The PDK used here is ASAP7 with modified .lib files: the timing, capacitance and power values were changed, while the .lef, .gds and wire RC files are unchanged. All results below are for the modified .lib, and differ from what the original PDK gives.

<file path="src/rtl/outr_handshake.sv">
// Output register: buffers characters written by OUT instructions in a small FIFO
// and delivers them one at a time to the output device over a four-phase req/ack link.
module outr_handshake #(
  parameter int WIDTH = 8,
  parameter int DEPTH = 4
) (
  input  logic                   clk,
  input  logic                   rst,
  input  logic [WIDTH-1:0]       Data_IN,
  input  logic                   load,
  output logic                   flag,
  output logic [$clog2(DEPTH):0] count,
  output logic                   ovf,
  input  logic                   ovf_clear,
  output logic [WIDTH-1:0]       Data_OUT,
  output logic                   dev_req,
  input  logic                   dev_ack,
  output logic                   busy
);

  localparam int AW = $clog2(DEPTH);
  localparam int CW = AW + 1;

  typedef enum logic [1:0] {
    IDLE = 2'd0,
    REQ  = 2'd1,
    REL  = 2'd2
  } state_t;

  state_t           state, state_n;
  logic [WIDTH-1:0] mem [DEPTH];
  logic [AW-1:0]    wr_ptr, rd_ptr;
  logic             full, pop, accept, drop, start;

  always_comb begin
    full    = (count == CW'(DEPTH));
    pop     = (state == REQ) && dev_ack;
    // A full FIFO still takes a load when the head leaves in the same cycle.
    accept  = load && (!full || pop);
    drop    = load && !accept;
    state_n = state;
    start   = 1'b0;
    case (state)
      IDLE: if ((count != '0) && !dev_ack) begin
        state_n = REQ;
        start   = 1'b1;
      end
      REQ:     if (dev_ack)  state_n = REL;
      REL:     if (!dev_ack) state_n = IDLE;
      default: state_n = IDLE;
    endcase
  end

  always_ff @(posedge clk or posedge rst) begin
    if (rst) begin
      state    <= IDLE;
      wr_ptr   <= '0;
      rd_ptr   <= '0;
      count    <= '0;
      ovf      <= 1'b0;
      Data_OUT <= '0;
      dev_req  <= 1'b0;
    end else begin
      state   <= state_n;
      dev_req <= (state_n == REQ);
      if (start)  Data_OUT <= mem[rd_ptr];
      if (accept) wr_ptr   <= wr_ptr + 1'b1;
      if (pop)    rd_ptr   <= rd_ptr + 1'b1;
      count <= count + CW'(accept) - CW'(pop);
      if (drop)           ovf <= 1'b1;
      else if (ovf_clear) ovf <= 1'b0;
    end
  end

  // Storage needs no reset: pointers and count define which entries are live.
  always_ff @(posedge clk) begin
    if (accept) mem[wr_ptr] <= Data_IN;
  end

  assign flag = !full;
  assign busy = (state != IDLE);

endmodule

</file>
<file path="config.mk">
export PLATFORM = asap7
export DESIGN_NAME = outr_handshake
export DESIGN_NICKNAME = d
export VERILOG_FILES = /design/src/rtl/outr_handshake.sv
export SDC_FILE = /design/constraint.sdc
export NUM_CORES = 1
export LEC_CHECK = 0
export BC_NLDM_LIB_FILES = /design/modified/asap7sc7p5t_AO_RVT_FF_nldm_211120.lib /design/modified/asap7sc7p5t_INVBUF_RVT_FF_nldm_220122.lib /design/modified/asap7sc7p5t_OA_RVT_FF_nldm_211120.lib /design/modified/asap7sc7p5t_SIMPLE_RVT_FF_nldm_211120.lib /design/modified/asap7sc7p5t_SEQ_RVT_FF_nldm_220123.lib
export BUFFER_PORTS_ARGS = -buffer_cell BUFx2_ASAP7_75t_R
export CORE_MARGIN = 1.5
export CORE_UTILIZATION = 59
export CORNER = BC
export CTS_CLUSTER_DIAMETER = 40
export DETAILED_ROUTE_END_ITERATION = 8
export GPL_TIMING_DRIVEN = 0
export PLACE_DENSITY = 0.87
export SETUP_SLACK_MARGIN = 40.0
export SYNTH_ARGS = -nofsm -noshare
export SYNTH_HDL_FRONTEND = slang
export SYNTH_SLANG_ARGS = --single-unit
</file>
<file path="constraint.sdc">
# times in ps, capacitances in fF
create_clock -name clk -period 165 [get_ports clk]
set_input_delay 8.25 -clock clk [delete_from_list [all_inputs] [get_ports clk]]
set_output_delay 8.25 -clock clk [all_outputs]
set_load 1 [all_outputs]
</file>
<file path="asap7_excerpts/config.mk">
# Some lines of asap7/config.mk
# A value set with ?= is a default, which the design's own settings replace.
export DONT_USE_CELLS          = *x1p*_ASAP7* *xp*_ASAP7*
export DONT_USE_CELLS          += SDF* ICG*
export IO_PLACER_H             ?= M4
export IO_PLACER_V             ?= M5
export PLACE_DENSITY ?= 0.60
export MIN_ROUTING_LAYER       ?= M2
export MIN_CLK_ROUTING_LAYER   ?= M4
export MAX_ROUTING_LAYER       ?= M7
</file>
<file path="asap7_excerpts/tech.lef">
# Some lines of asap7/lef/asap7_tech_1x_201209.lef
LAYER M2
  TYPE ROUTING ;
  DIRECTION HORIZONTAL ;
  WIDTH 0.018 ;
  PITCH 0.045 0.036 ;
END M2
LAYER M3
  TYPE ROUTING ;
  DIRECTION VERTICAL ;
  PITCH 0.036 ;
  WIDTH 0.018 ;
END M3
LAYER M4
  TYPE ROUTING ;
  DIRECTION HORIZONTAL ;
  PITCH 0.048 ;
  WIDTH 0.024 ;
END M4
LAYER M5
  TYPE ROUTING ;
  DIRECTION VERTICAL ;
  PITCH 0.048 ;
  WIDTH 0.024 ;
END M5
LAYER M6
  TYPE ROUTING ;
  DIRECTION HORIZONTAL ;
  PITCH 0.064 ;
  WIDTH 0.032 ;
END M6
LAYER M7
  TYPE ROUTING ;
  DIRECTION VERTICAL ;
  PITCH 0.064 ;
  WIDTH 0.032 ;
  TYPE ROUTING ;
  DIRECTION VERTICAL ;
END M7
# Some lines of asap7/lef/asap7sc7p5t_28_R_1x_220121a.lef
SITE asap7sc7p5t
  CLASS CORE ;
  SIZE 0.054 BY 0.270 ;
END asap7sc7p5t
</file>
<file path="asap7_excerpts/setRC.tcl">
# Some lines of asap7/setRC.tcl
# kohm/um and fF/um, for estimates until the routed wires are extracted.
set_layer_rc -layer M2 -resistance 4.62311E-02 -capacitance 1.84542E-01
set_layer_rc -layer M3 -resistance 3.63251E-02 -capacitance 1.53955E-01
set_layer_rc -layer M4 -resistance 2.03083E-02 -capacitance 1.89434E-01
set_layer_rc -layer M5 -resistance 1.93005E-02 -capacitance 1.71593E-01
set_layer_rc -layer M6 -resistance 1.18619E-02 -capacitance 1.76146E-01
set_layer_rc -layer M7 -resistance 1.25311E-02 -capacitance 1.47030E-01
set_wire_rc -signal -resistance 3.23151E-02 -capacitance 1.73323E-01
set_wire_rc -clock -resistance 5.13971E-02 -capacitance 1.44549E-01
</file>
<file path="asap7_excerpts/modified/cells.lib">
/* Modified .lib (not the original ASAP7 values) */
/* Excerpt of the modified library that the flow read. It holds, for a selection of cell families,
   the type with the most instances after synthesis of the first run. It also covers part of the
   worst setup path after synthesis of the first run. Delay tables are given for some arcs of that
   path, cut to the rows and columns near its slews and loads. Of an arc's conditions, only those
   that set its delay on the path are kept. The other tables are samples, cut to their first index
   points. Units and nominal conditions, the same in each file, are given once. Everything else is
   left out. */
/* /design/modified/asap7sc7p5t_AO_RVT_FF_nldm_211120.lib (modified) */
library (asap7sc7p5t_AO_RVT_FF_nldm_211120) {
  delay_model : table_lookup;
  capacitive_load_unit (1,ff);
  leakage_power_unit : "1pW";
  time_unit : "1ps";
  voltage_unit : "1V";
  nom_voltage : 0.77;
  lu_table_template (delay_template_7x7_x1) {
    variable_1 : input_net_transition;
    variable_2 : total_output_net_capacitance;
  }
  power_lut_template (power_template_7x7_x1) {
    variable_1 : input_transition_time;
    variable_2 : total_output_net_capacitance;
  }
  cell (AO211x2_ASAP7_75t_R) {
    area : 0.23328;
    leakage_power () {
      value : 130.973;
    }
    pin (Y) {
      direction : output;
      function : "(A1 * A2) + (B) + (C)";
      max_capacitance : 92.16;
      timing () {
        related_pin : "A1";
        timing_sense : positive_unate;
        timing_type : combinational;
        cell_rise (delay_template_7x7_x1) {
          index_1 ("5, 10");
          index_2 ("1.44, 2.88, 5.76");
          values ( \
            "19.6311, 22.2068, 26.5534", \
            "20.8566, 23.445, 27.788" \
          );
        }
      }
      internal_power () {
        related_pin : "C";
        when : "(!A1 * !A2 * !B)";
        rise_power (power_template_7x7_x1) {
          index_1 ("5, 10");
          index_2 ("1.44, 2.88, 5.76");
          values ( \
            "0.150676, 0.158076, 0.167205", \
            "0.141953, 0.148812, 0.157927" \
          );
        }
      }
    }
    pin (A1) {
      direction : input;
      capacitance : 0.939098;
      rise_capacitance : 0.924461;
      fall_capacitance : 0.939098;
    }
    pin (A2) {
      direction : input;
      capacitance : 0.889883;
      rise_capacitance : 0.881431;
      fall_capacitance : 0.889883;
    }
    pin (B) {
      direction : input;
      capacitance : 0.849557;
      rise_capacitance : 0.83516;
      fall_capacitance : 0.849557;
    }
    pin (C) {
      direction : input;
      capacitance : 0.887421;
      rise_capacitance : 0.887421;
      fall_capacitance : 0.885533;
    }
  }
}
/* /design/modified/asap7sc7p5t_INVBUF_RVT_FF_nldm_220122.lib (modified) */
library (asap7sc7p5t_INVBUF_RVT_FF_nldm_211120) {
  lu_table_template (delay_template_7x7_x1) {
    variable_1 : input_net_transition;
    variable_2 : total_output_net_capacitance;
  }
  cell (BUFx2_ASAP7_75t_R) {
    area : 0.0729;
    leakage_power () {
      value : 55.6663;
    }
    pin (Y) {
      direction : output;
      function : "A";
      max_capacitance : 92.16;
      timing () {
        related_pin : "A";
        timing_sense : positive_unate;
        timing_type : combinational;
        cell_rise (delay_template_7x7_x1) {
          index_1 ("5, 10");
          index_2 ("1.44, 2.88, 5.76");
          values ( \
            "9.49642, 11.2079, 14.2427", \
            "10.6375, 12.3446, 15.3813" \
          );
        }
      }
    }
    pin (A) {
      direction : input;
      capacitance : 0.478945;
      rise_capacitance : 0.478945;
      fall_capacitance : 0.478666;
    }
  }
  cell (INVx1_ASAP7_75t_R) {
    area : 0.04374;
    leakage_power () {
      value : 24.7883;
    }
    pin (Y) {
      direction : output;
      function : "!A";
      max_capacitance : 46.08;
      timing () {
        related_pin : "A";
        timing_sense : negative_unate;
        timing_type : combinational;
        cell_fall (delay_template_7x7_x1) {
          index_1 ("20, 40, 80");
          index_2 ("1.44, 2.88");
          values ( \
            "8.12816, 11.4871", \
            "10.4134, 14.9554", \
            "13.22, 19.2168" \
          );
        }
      }
    }
    pin (A) {
      direction : input;
      capacitance : 0.779436;
      rise_capacitance : 0.779393;
      fall_capacitance : 0.779436;
    }
  }
}
/* /design/modified/asap7sc7p5t_OA_RVT_FF_nldm_211120.lib (modified) */
library (asap7sc7p5t_OA_RVT_FF_nldm_211120) {
  lu_table_template (delay_template_7x7_x1) {
    variable_1 : input_net_transition;
    variable_2 : total_output_net_capacitance;
  }
  power_lut_template (power_template_7x7_x1) {
    variable_1 : input_transition_time;
    variable_2 : total_output_net_capacitance;
  }
  cell (OA21x2_ASAP7_75t_R) {
    area : 0.10206;
    leakage_power () {
      value : 62.7483;
    }
    pin (Y) {
      direction : output;
      function : "(A1 * B) + (A2 * B)";
      max_capacitance : 92.16;
      timing () {
        related_pin : "B";
        timing_sense : positive_unate;
        timing_type : combinational;
        when : "(A1 * !A2)";
        cell_fall (delay_template_7x7_x1) {
          index_1 ("5, 10, 20");
          index_2 ("1.44, 2.88, 5.76");
          values ( \
            "10.9715, 12.875, 16.152", \
            "12.4267, 14.3312, 17.615", \
            "15.158, 17.0802, 20.3851" \
          );
        }
      }
      internal_power () {
        related_pin : "B";
        when : "(!A1 * A2)";
        rise_power (power_template_7x7_x1) {
          index_1 ("5, 10");
          index_2 ("1.44, 2.88, 5.76");
          values ( \
            "0.240999, 0.252152, 0.26458", \
            "0.23445, 0.244863, 0.257952" \
          );
        }
      }
    }
    pin (A1) {
      direction : input;
      capacitance : 0.575072;
      rise_capacitance : 0.567412;
      fall_capacitance : 0.575072;
    }
    pin (A2) {
      direction : input;
      capacitance : 0.603096;
      rise_capacitance : 0.603096;
      fall_capacitance : 0.603032;
    }
    pin (B) {
      direction : input;
      capacitance : 0.591779;
      rise_capacitance : 0.591779;
      fall_capacitance : 0.585204;
    }
  }
}
/* /design/modified/asap7sc7p5t_SIMPLE_RVT_FF_nldm_211120.lib (modified) */
library (asap7sc7p5t_SIMPLE_RVT_FF_nldm_250407) {
  lu_table_template (delay_template_7x7) {
    variable_1 : input_net_transition;
    variable_2 : total_output_net_capacitance;
  }
  cell (AND3x1_ASAP7_75t_R) {
    area : 0.08748;
    cell_leakage_power : 63.8375;
    leakage_power () {
      value : 63.8375;
    }
    pin (Y) {
      direction : output;
      function : "(A * B * C)";
      max_capacitance : 46.08;
      timing () {
        related_pin : "A";
        timing_sense : positive_unate;
        timing_type : combinational;
        cell_rise (delay_template_7x7) {
          index_1 ("5, 10, 20");
          index_2 ("0.72, 1.44");
          values ( \
            "10.5827, 12.3027", \
            "11.4264, 13.1368", \
            "13.0988, 14.8181" \
          );
        }
      }
    }
    pin (A) {
      direction : input;
      capacitance : 0.640256;
      rise_capacitance : 0.639374;
      fall_capacitance : 0.640256;
    }
    pin (B) {
      direction : input;
      capacitance : 0.600198;
      rise_capacitance : 0.600198;
      fall_capacitance : 0.58925;
    }
    pin (C) {
      direction : input;
      capacitance : 0.632509;
      rise_capacitance : 0.632509;
      fall_capacitance : 0.620808;
    }
  }
  cell (FAx1_ASAP7_75t_R) {
    area : 0.20412;
    cell_leakage_power : 116.344;
    leakage_power () {
      value : 116.344;
    }
    pin (CON) {
      direction : output;
      function : "(!A * !B) + (!A * !CI) + (!B * !CI)";
      max_capacitance : 46.08;
      timing () {
        related_pin : "CI";
        timing_sense : negative_unate;
        timing_type : combinational;
        when : "(A * !B)";
        cell_fall (delay_template_7x7) {
          index_1 ("5, 10, 20");
          index_2 ("0.72, 1.44, 2.88");
          values ( \
            "12.7475, 16.2741, 23.1754", \
            "14.4288, 17.9829, 24.9168", \
            "17.8004, 21.4668, 28.4197" \
          );
        }
      }
    }
    pin (SN) {
      direction : output;
      function : "(A * B * !CI) + (A * !B * CI) + (!A * B * CI) + (!A * !B * !CI)";
      max_capacitance : 46.08;
    }
    pin (A) {
      direction : input;
      capacitance : 1.65506;
      rise_capacitance : 1.65506;
      fall_capacitance : 1.65353;
    }
    pin (B) {
      direction : input;
      capacitance : 1.816;
      rise_capacitance : 1.81336;
      fall_capacitance : 1.816;
    }
    pin (CI) {
      direction : input;
      capacitance : 1.33754;
      rise_capacitance : 1.33572;
      fall_capacitance : 1.33754;
    }
  }
  cell (NAND2x1_ASAP7_75t_R) {
    area : 0.08748;
    cell_leakage_power : 55.4973;
    leakage_power () {
      value : 55.4973;
    }
    pin (Y) {
      direction : output;
      function : "(!A) + (!B)";
      max_capacitance : 46.08;
      timing () {
        related_pin : "A";
        timing_sense : negative_unate;
        timing_type : combinational;
        cell_rise (delay_template_7x7) {
          index_1 ("5, 10, 20");
          index_2 ("0.72, 1.44, 2.88");
          values ( \
            "6.82435, 8.58634, 12.0114", \
            "8.2667, 10.0392, 13.4876", \
            "10.819, 12.928, 16.5123" \
          );
        }
      }
    }
    pin (A) {
      direction : input;
      capacitance : 0.841604;
      rise_capacitance : 0.841604;
      fall_capacitance : 0.815342;
    }
    pin (B) {
      direction : input;
      capacitance : 0.842829;
      rise_capacitance : 0.841573;
      fall_capacitance : 0.842829;
    }
  }
  cell (NOR2x1_ASAP7_75t_R) {
    area : 0.08748;
    cell_leakage_power : 25.6888;
    leakage_power () {
      value : 25.6888;
    }
    pin (Y) {
      direction : output;
      function : "(!A * !B)";
      max_capacitance : 46.08;
      timing () {
        related_pin : "B";
        timing_sense : negative_unate;
        timing_type : combinational;
        cell_rise (delay_template_7x7) {
          index_1 ("5, 10");
          index_2 ("0.72, 1.44, 2.88");
          values ( \
            "3.94221, 5.23735, 7.73527", \
            "4.85149, 6.22387, 8.74216" \
          );
        }
      }
    }
    pin (A) {
      direction : input;
      capacitance : 0.849763;
      rise_capacitance : 0.821145;
      fall_capacitance : 0.849763;
    }
    pin (B) {
      direction : input;
      capacitance : 0.861268;
      rise_capacitance : 0.861268;
      fall_capacitance : 0.859739;
    }
  }
  cell (OR3x1_ASAP7_75t_R) {
    area : 0.08748;
    cell_leakage_power : 68.4383;
    leakage_power () {
      value : 68.4383;
    }
    pin (Y) {
      direction : output;
      function : "(A) + (B) + (C)";
      max_capacitance : 46.08;
    }
    pin (A) {
      direction : input;
      capacitance : 0.719065;
      rise_capacitance : 0.719065;
      fall_capacitance : 0.717714;
    }
    pin (B) {
      direction : input;
      capacitance : 0.674506;
      rise_capacitance : 0.661606;
      fall_capacitance : 0.674506;
    }
    pin (C) {
      direction : input;
      capacitance : 0.710895;
      rise_capacitance : 0.696479;
      fall_capacitance : 0.710895;
    }
  }
  cell (OR4x1_ASAP7_75t_R) {
    area : 0.10206;
    pin (Y) {
      direction : output;
      function : "(A) + (B) + (C) + (D)";
      max_capacitance : 46.08;
      timing () {
        related_pin : "A";
        timing_sense : positive_unate;
        timing_type : combinational;
        cell_fall (delay_template_7x7) {
          index_1 ("10, 20");
          index_2 ("0.72, 1.44, 2.88");
          values ( \
            "23.2041, 26.1405, 30.9331", \
            "25.9629, 28.885, 33.6728" \
          );
        }
      }
    }
    pin (A) {
      direction : input;
      capacitance : 0.722623;
      rise_capacitance : 0.722623;
      fall_capacitance : 0.720918;
    }
    pin (B) {
      direction : input;
      capacitance : 0.67501;
      rise_capacitance : 0.662358;
      fall_capacitance : 0.67501;
    }
    pin (C) {
      direction : input;
      capacitance : 0.673567;
      rise_capacitance : 0.659633;
      fall_capacitance : 0.673567;
    }
    pin (D) {
      direction : input;
      capacitance : 0.693487;
      rise_capacitance : 0.678337;
      fall_capacitance : 0.693487;
    }
  }
  cell (TIEHIx1_ASAP7_75t_R) {
    area : 0.04374;
    cell_leakage_power : 0.977276;
    leakage_power () {
      value : 0.977276;
    }
    pin (H) {
      direction : output;
      function : "1";
    }
  }
  cell (XNOR2x2_ASAP7_75t_R) {
    area : 0.16038;
    cell_leakage_power : 120.405;
    leakage_power () {
      value : 120.405;
    }
    pin (Y) {
      direction : output;
      function : "(A * B) + (!A * !B)";
      max_capacitance : 92.16;
      timing () {
        related_pin : "B";
        timing_sense : non_unate;
        timing_type : combinational;
        cell_rise (delay_template_7x7) {
          index_1 ("5, 10, 20, 40");
          index_2 ("1.44, 2.88");
          values ( \
            "13.1823, 14.6598", \
            "14.1362, 15.6092", \
            "15.8485, 17.3206", \
            "18.1896, 19.6632" \
          );
        }
      }
    }
    pin (A) {
      direction : input;
      capacitance : 1.02813;
      rise_capacitance : 1.02204;
      fall_capacitance : 1.02813;
    }
    pin (B) {
      direction : input;
      capacitance : 0.963623;
      rise_capacitance : 0.963623;
      fall_capacitance : 0.872306;
    }
  }
}
/* /design/modified/asap7sc7p5t_SEQ_RVT_FF_nldm_220123.lib (modified) */
library (asap7sc7p5t_SEQ_RVT_FF_nldm_220123) {
  lu_table_template (delay_template_7x7) {
    variable_1 : input_net_transition;
    variable_2 : total_output_net_capacitance;
  }
  power_lut_template (passive_power_template_7x1) {
    variable_1 : input_transition_time;
  }
  cell (DFFASRHQNx1_ASAP7_75t_R) {
    area : 0.37908;
    pin (QN) {
      direction : output;
      function : "IQN";
      max_capacitance : 46.08;
      timing () {
        related_pin : "CLK";
        timing_sense : non_unate;
        timing_type : rising_edge;
        cell_rise (delay_template_7x7) {
          index_1 ("5, 10");
          index_2 ("2.88, 5.76");
          values ( \
            "36.5813, 44.2269", \
            "37.7884, 45.4324" \
          );
        }
      }
    }
    pin (CLK) {
      direction : input;
      capacitance : 0.447805;
      rise_capacitance : 0.447805;
      fall_capacitance : 0.447633;
    }
    pin (D) {
      direction : input;
      capacitance : 0.554852;
      rise_capacitance : 0.554852;
      fall_capacitance : 0.552255;
    }
    pin (RESETN) {
      direction : input;
      capacitance : 0.714589;
      rise_capacitance : 0.714589;
      fall_capacitance : 0.71227;
    }
    pin (SETN) {
      direction : input;
      capacitance : 1.03637;
      rise_capacitance : 1.03428;
      fall_capacitance : 1.03637;
    }
    ff (IQN,IQNN) {
      clear : "!SETN";
      clocked_on : "CLK";
      next_state : "!D";
      preset : "!RESETN";
    }
  }
  cell (DFFHQNx1_ASAP7_75t_R) {
    area : 0.2916;
    leakage_power () {
      value : 143.163;
    }
    pin (QN) {
      direction : output;
      function : "IQN";
      max_capacitance : 46.08;
    }
    pin (CLK) {
      direction : input;
      capacitance : 0.464589;
      rise_capacitance : 0.46053;
      fall_capacitance : 0.464589;
      internal_power () {
        when : "(!D * !QN)";
        fall_power (passive_power_template_7x1) {
          index_1 ("5, 10");
          values ( \
            "0.744537, 0.738527" \
          );
        }
      }
    }
    pin (D) {
      direction : input;
      capacitance : 0.553001;
      rise_capacitance : 0.553001;
      fall_capacitance : 0.551138;
    }
    ff (IQN,IQNN) {
      clocked_on : "CLK";
      next_state : "!D";
    }
  }
}
</file>
# results with the modified .lib
Cells and area after synthesis of the first run, for the excerpt's cell types
{ "synth_cell_usage": {"columns": ["cell_type", "n", "area_um2"], "rows": [
  ["INVx1", 52, 2.274],
  ["OA21x2", 33, 3.368],
  ["DFFHQNx1", 32, 9.331],
  ["AO211x2", 24, 5.599],
  ["DFFASRHQNx1", 18, 6.823],
  ["NAND2x1", 16, 1.400],
  ["OR3x1", 12, 1.050],
  ["BUFx2", 9, 0.656],
  ["XNOR2x2", 7, 1.123],
  ["AND3x1", 4, 0.350],
  ["NOR2x1", 2, 0.175],
  ["FAx1", 1, 0.204],
  ["OR4x1", 1, 0.102],
  ["TIEHIx1", 1, 0.044],
  ["other types (17)", 58, 6.328],
  ["total", 270, 38.827]
]} }

Worst setup path after synthesis of the first run, arc by arc
No wires, ideal clock.
{ "synth_path_start": {"kind": "register to register", "launch_clk_at_ps": 0.0} }
{ "synth_arcs": {"columns": ["cell_type", "pins", "edges", "input_transition_ps", "fanout", "load_fF", "cell_delay_ps"], "rows": [
  ["DFFASRHQNx1", "CLK->QN", "rise->rise", 0.0, 5, 4.44, 39.5],
  ["INVx1", "A->Y", "rise->fall", 28.7, 3, 2.43, 11.8],
  ["OR4x1", "A->Y", "fall->fall", 14.6, 2, 2.40, 30.6],
  ["OA21x2", "B->Y", "fall->fall", 18.8, 2, 1.73, 15.2],
  ["NOR2x1", "B->Y", "fall->rise", 7.8, 1, 1.34, 5.6],
  ["FAx1", "CI->CON", "rise->fall", 8.9, 1, 0.87, 14.8],
  ["XNOR2x2", "B->Y", "fall->rise", 26.1, 1, 0.96, 16.1],
  ["XNOR2x2", "B->Y", "rise->rise", 5.3, 1, 0.55, 12.3]
]} }
{ "synth_path_end": {"arrival_ps": 145.9, "t_required_ps": 153.6, "slack_ps": 7.6} }

# results with the modified .lib
==> results.cfg, run 1 <==
[synthesis]
synth_cell_types = 31
yosys.area_share.adder_pct = 0.5257
synth_area_leaders = DFFHQNx1, DFFASRHQNx1, AO211x2
synth-simple-area-share_pct = 9.200
yosys.area.top_type = DFFHQNx1
synth_area_um2 = 38.83
synth_xor_area_share_pct = 3.305
synth_comb_area_leader = compound AO/OA/AOI/OAI gates
yosys_warnings = 1
yosys_register_bits = 50
synth_compound_area_share_pct = 34.96
synth_area_per_cell_um2 = 0.1438
synthArstFlopShare_pct = 36.00
syn-instance-count = 270
dominantRegCellSynth = DFFHQNx1
yosysSeqAreaShare_pct = 41.61
synth_top_area_share_pct = 24.03

[floorplanning]
dieArea_um2 = 123.5
rows = 29
core_um2 = 63.42
io_pins = 28
die_y_um = 11.11
initial_core_util_pct = 61.22
fp.dieW_um = 11.11

[detailed_routing]
drt-total-wl_um = 806
routedLengthm2_um = 274
dr.pass1.iters = 3
drcViolationCount = 0
viasPerCell = 6.529
wl_per_cell_um = 1.888
dr_wl_m4_um = 79
ant_nets = 0
drt_iter0_drc = 47
dr_total_vias = 2788
wl_m3_um = 427

[global_routing]
grt_util_all_layers_pct = 7.527
grt_pass1_vias = 2683
grt_util_m3_pct = 17.36
grt_overflow = 0
grt_use_m2_pct = 14.27
grt_start_max_net_pins = 19
grt_most_used_layer = M3
globalRoutem4Util_pct = 2.013
grt_pass1_wl_um = 1206

[clock_tree]
clockRootBuffer = BUFx2
clk_path_buf_depth = 2
clock-sinks = 50
clk_pin_slew_worst_paths_ps = 23
tritoncts = done
htreeDepth = 2
cts_made_buffers = 5
clkLatencyLatePin_ps = 31

[placed_design]
globalplace.congestion = 0.5511
dpl.hpwl_um = 505.8
port_buffers = 26

[run]
maxCapViolations = 0

[final_layout]
fillers = 223
utilization_pct = 77.24
final_common_cell = BUFx2
antenna_cells = 0
drive_gt1_share_pct = 54.47
fin_nets = 382
syn_to_final_growth_pct = 26.17
ff_latch_area_um2 = 16.15
multiInputGateArea_um2 = 18.78
layout_common_cells = BUFx2, INVx1, OA21x2

[sta]
slew-limit-headroom_pct = 73.92
finalHoldViolations = 0
maxSlewViolCount = 0
post-route-period-util_pct = 92.12
fmax_ghz = 6.579
setup_viol = 0
period_needed_ps = 152.0
fin_setup_tns_ps = 0
worstMarginPinSlew_ps = 83.46
fin_skew_ps = 3.710
rsz0062_at_grt = true

[power]
ir_drop_mv = 10.59
powerDensity_nw_per_um2 = 55110
leakage_nw = 22.18

[critical_path]
critPathArrivalTime_ps = 175
crit_type = flop to flop
worstSetupStartpointType = flop
end_kind = flop
cp_data_required_time_ps = 188
cp_max_fo = 4

[outcome]
status = finished clean

[worst_hold_path]
hold_path_class = input pin to flop
[cells in the mapped netlist, types with 2 or more instances]
library cell	instances
AND3x1	4
AO211x2	24
AO21x1	9
AOI21x1	3
BUFx2	9
BUFx3	6
DFFASRHQNx1	18
DFFHQNx1	32
INVx1	52
INVx2	3
NAND2x1	16
NOR2x1	2
OA211x2	25
OA21x2	33
OR3x1	12
XNOR2x2	7
[cells by family after synthesis]
family / count (synthesis)
AO/OA/AOI/OAI: 98
XOR/XNOR: 8
adder cells (fa/ha/maj): 1
buffers and inverters: 73
flip-flops: 50
other: 1
AND/OR/NAND/NOR: 39
[state kept, by name (all words and copies together) (netlist names)]
register	count
mem	32
ovf	1
count	3
Data_OUT	8
rd_ptr	2
wr_ptr	2
state	2
[final timing paths]
path	start	to	slack, ps	cells past startpoint
worst min register to register	mem[3][4]	mem[3][4]	38	2
min in group asynchronous	rst	Data_OUT[4]	4	3
max in group asynchronous	rst	Data_OUT[2]	146	3
worst max-delay path	state[0]	count[2]	13	8
worst min-delay path	dev_ack	state[0]	0.7	4
worst max register to register	state[0]	count[2]	13	8
[metrics by stage]
stage | setup slack (ps) | std cells | total power, mW | cell area, um^2 | hold slack (ps)
global route | 9.774 | 427 | 2.776 | 48.99 | 0.6661
detailed placement | 1.469 | 371 | 2.265 | 43.16 | 17.14
CTS | 14.96 | 412 | 2.609 | 47.27 | 0.2304
finish | 13.00 | 427 | 2.700 | 48.99 | 0.7492
floorplan | 7.667 | 287 | 2.081 | 39.57 | 13.69
global placement | 2.124 | 371 | 2.245 | 43.16 | 16.91
[worst max-delay path, stage by stage, from the launching register on]
cell and delay, ps:
DFFASRHQNx1 36, BUFx6f 11, INVx3 3, AO33x2 27, OA21x2 16, NOR2x1 6
FAx1 16, XNOR2x2 16, XNOR2x2 12
[routing by layer]
metal / up-vias / part of all wire [%]
M1: 1084 / -
M2: 1496 / 34
M3: 186 / 53
M4: 22 / 9.8
M5: 0 / 3.1
M6: 0 / 0
M7: - / 0
[cell type report]
type | count | area share, %
clock inverter | 2 | 0.2381
multi-input combinational | 146 | 38.33
inverter | 55 | 5.060
clock buffer | 6 | 1.399
timing repair buffer | 74 | 12.95
tie | 18 | 1.607
buffer | 18 | 3.988
tap | 58 | 3.452
sequential | 50 | 32.98
[report_power, final]
| group | switching (mW) | internal, mW | leakage, nW |
|---|---|---|---|
| clock | 0.138 | 0.0878 | 0.397 |
| sequential | 0.118 | 0.875 | 6.54 |
| combinational | 0.640 | 0.839 | 15.2 |
| total | 0.897 | 1.80 | 22.2 |
[timing repair]
item,4_1_cts,5_1_grt
endpoints found under the hold margin,40,2
pin swaps,12,9
setup buffers,20,13
hold buffers,13,1
endpoints found under the setup margin,48,39
resized for setup,12,9
cloned,0,1
Note: power is estimated with default switching activity, not from simulation.
==> run 2, diff against run 1 <==
--- a/config.mk
+++ b/config.mk
@@ -7,6 +7,7 @@
 export LEC_CHECK = 0
 export BC_NLDM_LIB_FILES = /design/modified/asap7sc7p5t_AO_RVT_FF_nldm_211120.lib /design/modified/asap7sc7p5t_INVBUF_RVT_FF_nldm_220122.lib /design/modified/asap7sc7p5t_OA_RVT_FF_nldm_211120.lib /design/modified/asap7sc7p5t_SIMPLE_RVT_FF_nldm_211120.lib /design/modified/asap7sc7p5t_SEQ_RVT_FF_nldm_220123.lib
 export BUFFER_PORTS_ARGS = -buffer_cell BUFx2_ASAP7_75t_R
+export CORE_ASPECT_RATIO = 0.8
 export CORE_MARGIN = 1.5
 export CORE_UTILIZATION = 59
 export CORNER = BC
# results with the modified .lib
==> results.cfg, run 2 (synthesis gave the netlist of run 1 again) <==
[critical_path]
end_kind = flop
cp_top_family = flip-flops
cp_cell_sequence = BUFx3 -> INVx2 -> OR4x1 -> OA21x2 -> NOR2x1 -> FAx1 -> XNOR2x2 -> XNOR2x2
crit_type = flop to flop
slowest_delay_ps = 35
crit_path_frequent_cell = XNOR2x2
cp.buffers_inverters = 2
cp_data_required_time_ps = 187
worstSetupStartpointType = flop
critPathArrivalTime_ps = 175
cp_max_fo = 3
crit_slowest_cell = DFFASRHQNx1

[sta]
post-route-period-util_pct = 92.46
fin_skew_ps = 3.163
setup_viol = 0
period_needed_ps = 152.6
worst_slack_ps = 12.44
fmax_ghz = 6.555
worstMarginPinSlew_ps = 82.57
maxSlewViolCount = 0
finalHoldViolations = 0
slew-limit-headroom_pct = 74.20
rsz0062_at_grt = true

[final_layout]
layout_common_cells = INVx1, BUFx2, OA21x2
largest_register_ff_count = 32
regMostFlops = mem
drive_gt1_share_pct = 54.99
fin_nets = 384
reg_top3 = mem x32, Data_OUT x8, count x3
final_common_cell = INVx1
antenna_cells = 0
syn_to_final_growth_pct = 25.83

[floorplanning]
core_um2 = 63.31
initial_core_util_pct = 61.33
die_y_um = 10.26
dieArea_um2 = 123.8
rows = 26
io_pins = 28
fp.dieW_um = 12.07

[clock_tree]
clk_pin_slew_worst_paths_ps = 23
htreeDepth = 2
clk_path_buf_depth = 2
clkLatencyLatePin_ps = 30
clock-sinks = 50
clockRootBuffer = BUFx2
tritoncts = done
cts_made_buffers = 5

[placed_design]
pre_cts_ws_ps = -1.323
port_buffers = 26
globalplace.congestion = 0.5276
dpl.hpwl_um = 521.6

[global_routing]
grt_overflow = 0
grt_util_all_layers_pct = 7.711
grt_start_max_net_pins = 19
grt_pass1_wl_um = 1215
grt_pass1_vias = 2529

[detailed_routing]
dr_wl_m4_um = 102
wl_per_cell_um = 1.998
dr.pass1.iters = 3
drcViolationCount = 0
drt_iter0_drc = 61
drt-total-wl_um = 845
routedLengthm2_um = 291
wl_m3_um = 434
ant_nets = 0
dr_total_vias = 2882
viasPerCell = 6.813

[outcome]
status = finished clean

[power]
powerDensity_nw_per_um2 = 55090
leakage_nw = 22.35
total_power_mw = 2.691
ir_drop_mv = 13.54

[run]
maxCapViolations = 0

[worst_hold_path]
hold_path_class = input pin to flop
==> run 2: changes by cell type in the layout (fill, tap and decap cells not counted), sizes merged <==
cell  previous run  this run
BUF             98       100
==> run 2: report_power, final <==
part / internal, mW / total (mW) / switching (mW)
logic: 0.864 / 1.52 / 0.660
registers: 0.876 / 0.987 / 0.111
clock network: 0.0465 / 0.181 / 0.134
total: 1.79 / 2.69 / 0.905
==> run 2: per-layer routing <==
metal  part of all wire [%]  vias to the layer above  global-route usage, %
M7                        0                        -                      0
M6                        0                        0                      0
M5                      2.0                        0                  1.706
M4                       12                       23                  2.241
M3                       51                      213                  16.06
M2                       34                     1558                  17.27
M1                        -                     1088                      -
==> run 2: worst reg2reg max path, stage by stage (launching register included) <==
cell	delay [ps]
DFFASRHQNx1	35
BUFx3	11
INVx2	5
OR4x1	27
OA21x2	15
NOR2x1	6
FAx1	16
XNOR2x2	16
XNOR2x2	13
==> run 2: per-stage QoR <==
| stage | hold slack, ps | instances | util, % | area, um^2 | setup TNS [ps] |
|---|---|---|---|---|---|
| after floorplan | 13.69 | 287 | - | 39.57 | 0 |
| after global placement | 17.24 | 365 | 67.90 | 42.98 | 0 |
| after detailed placement | 17.69 | 365 | 67.90 | 42.98 | -1.323 |
| after CTS | 0.05656 | 405 | 74.04 | 46.87 | 0 |
| after global routing | 0.1802 | 423 | 77.18 | 48.86 | 0 |
| final | 0.3327 | 423 | 77.18 | 48.86 | 0 |
==> run 2: worst paths after layout <==
kind	start	endpoint	slack, ps	depth (start not counted)
max in group asynchronous	rst	wr_ptr[0]	146	3
min in group asynchronous	rst	Data_OUT[2]	4	3
worst min register to register	mem[1][4]	mem[1][4]	38	2
worst max register to register	state[1]	count[2]	12	8
worst min-delay path	Data_IN[0]	mem[2][0]	0.3	3
worst max-delay path	state[1]	count[2]	12	8
==> run 2: cell type report <==
class	instances	area (um^2)
clock buffer	6	0.4374
sequential	50	16.15
tap	52	1.516
multi-input combinational	146	18.84
buffer	18	1.939
timing repair buffer	76	6.590
tie	18	0.7873
inverter	55	2.493
clock inverter	2	0.1021
fill	278	14.45
==> run 2: what timing repair did <==
item | CTS | global route
hold buffers | 9 | 2
gates cloned | 1 | 1
setup endpoints to repair | 48 | 47
endpoints found under the hold margin | 28 | 2
setup buffers | 22 | 15
gates resized for setup | 14 | 14
pin swaps | 12 | 14
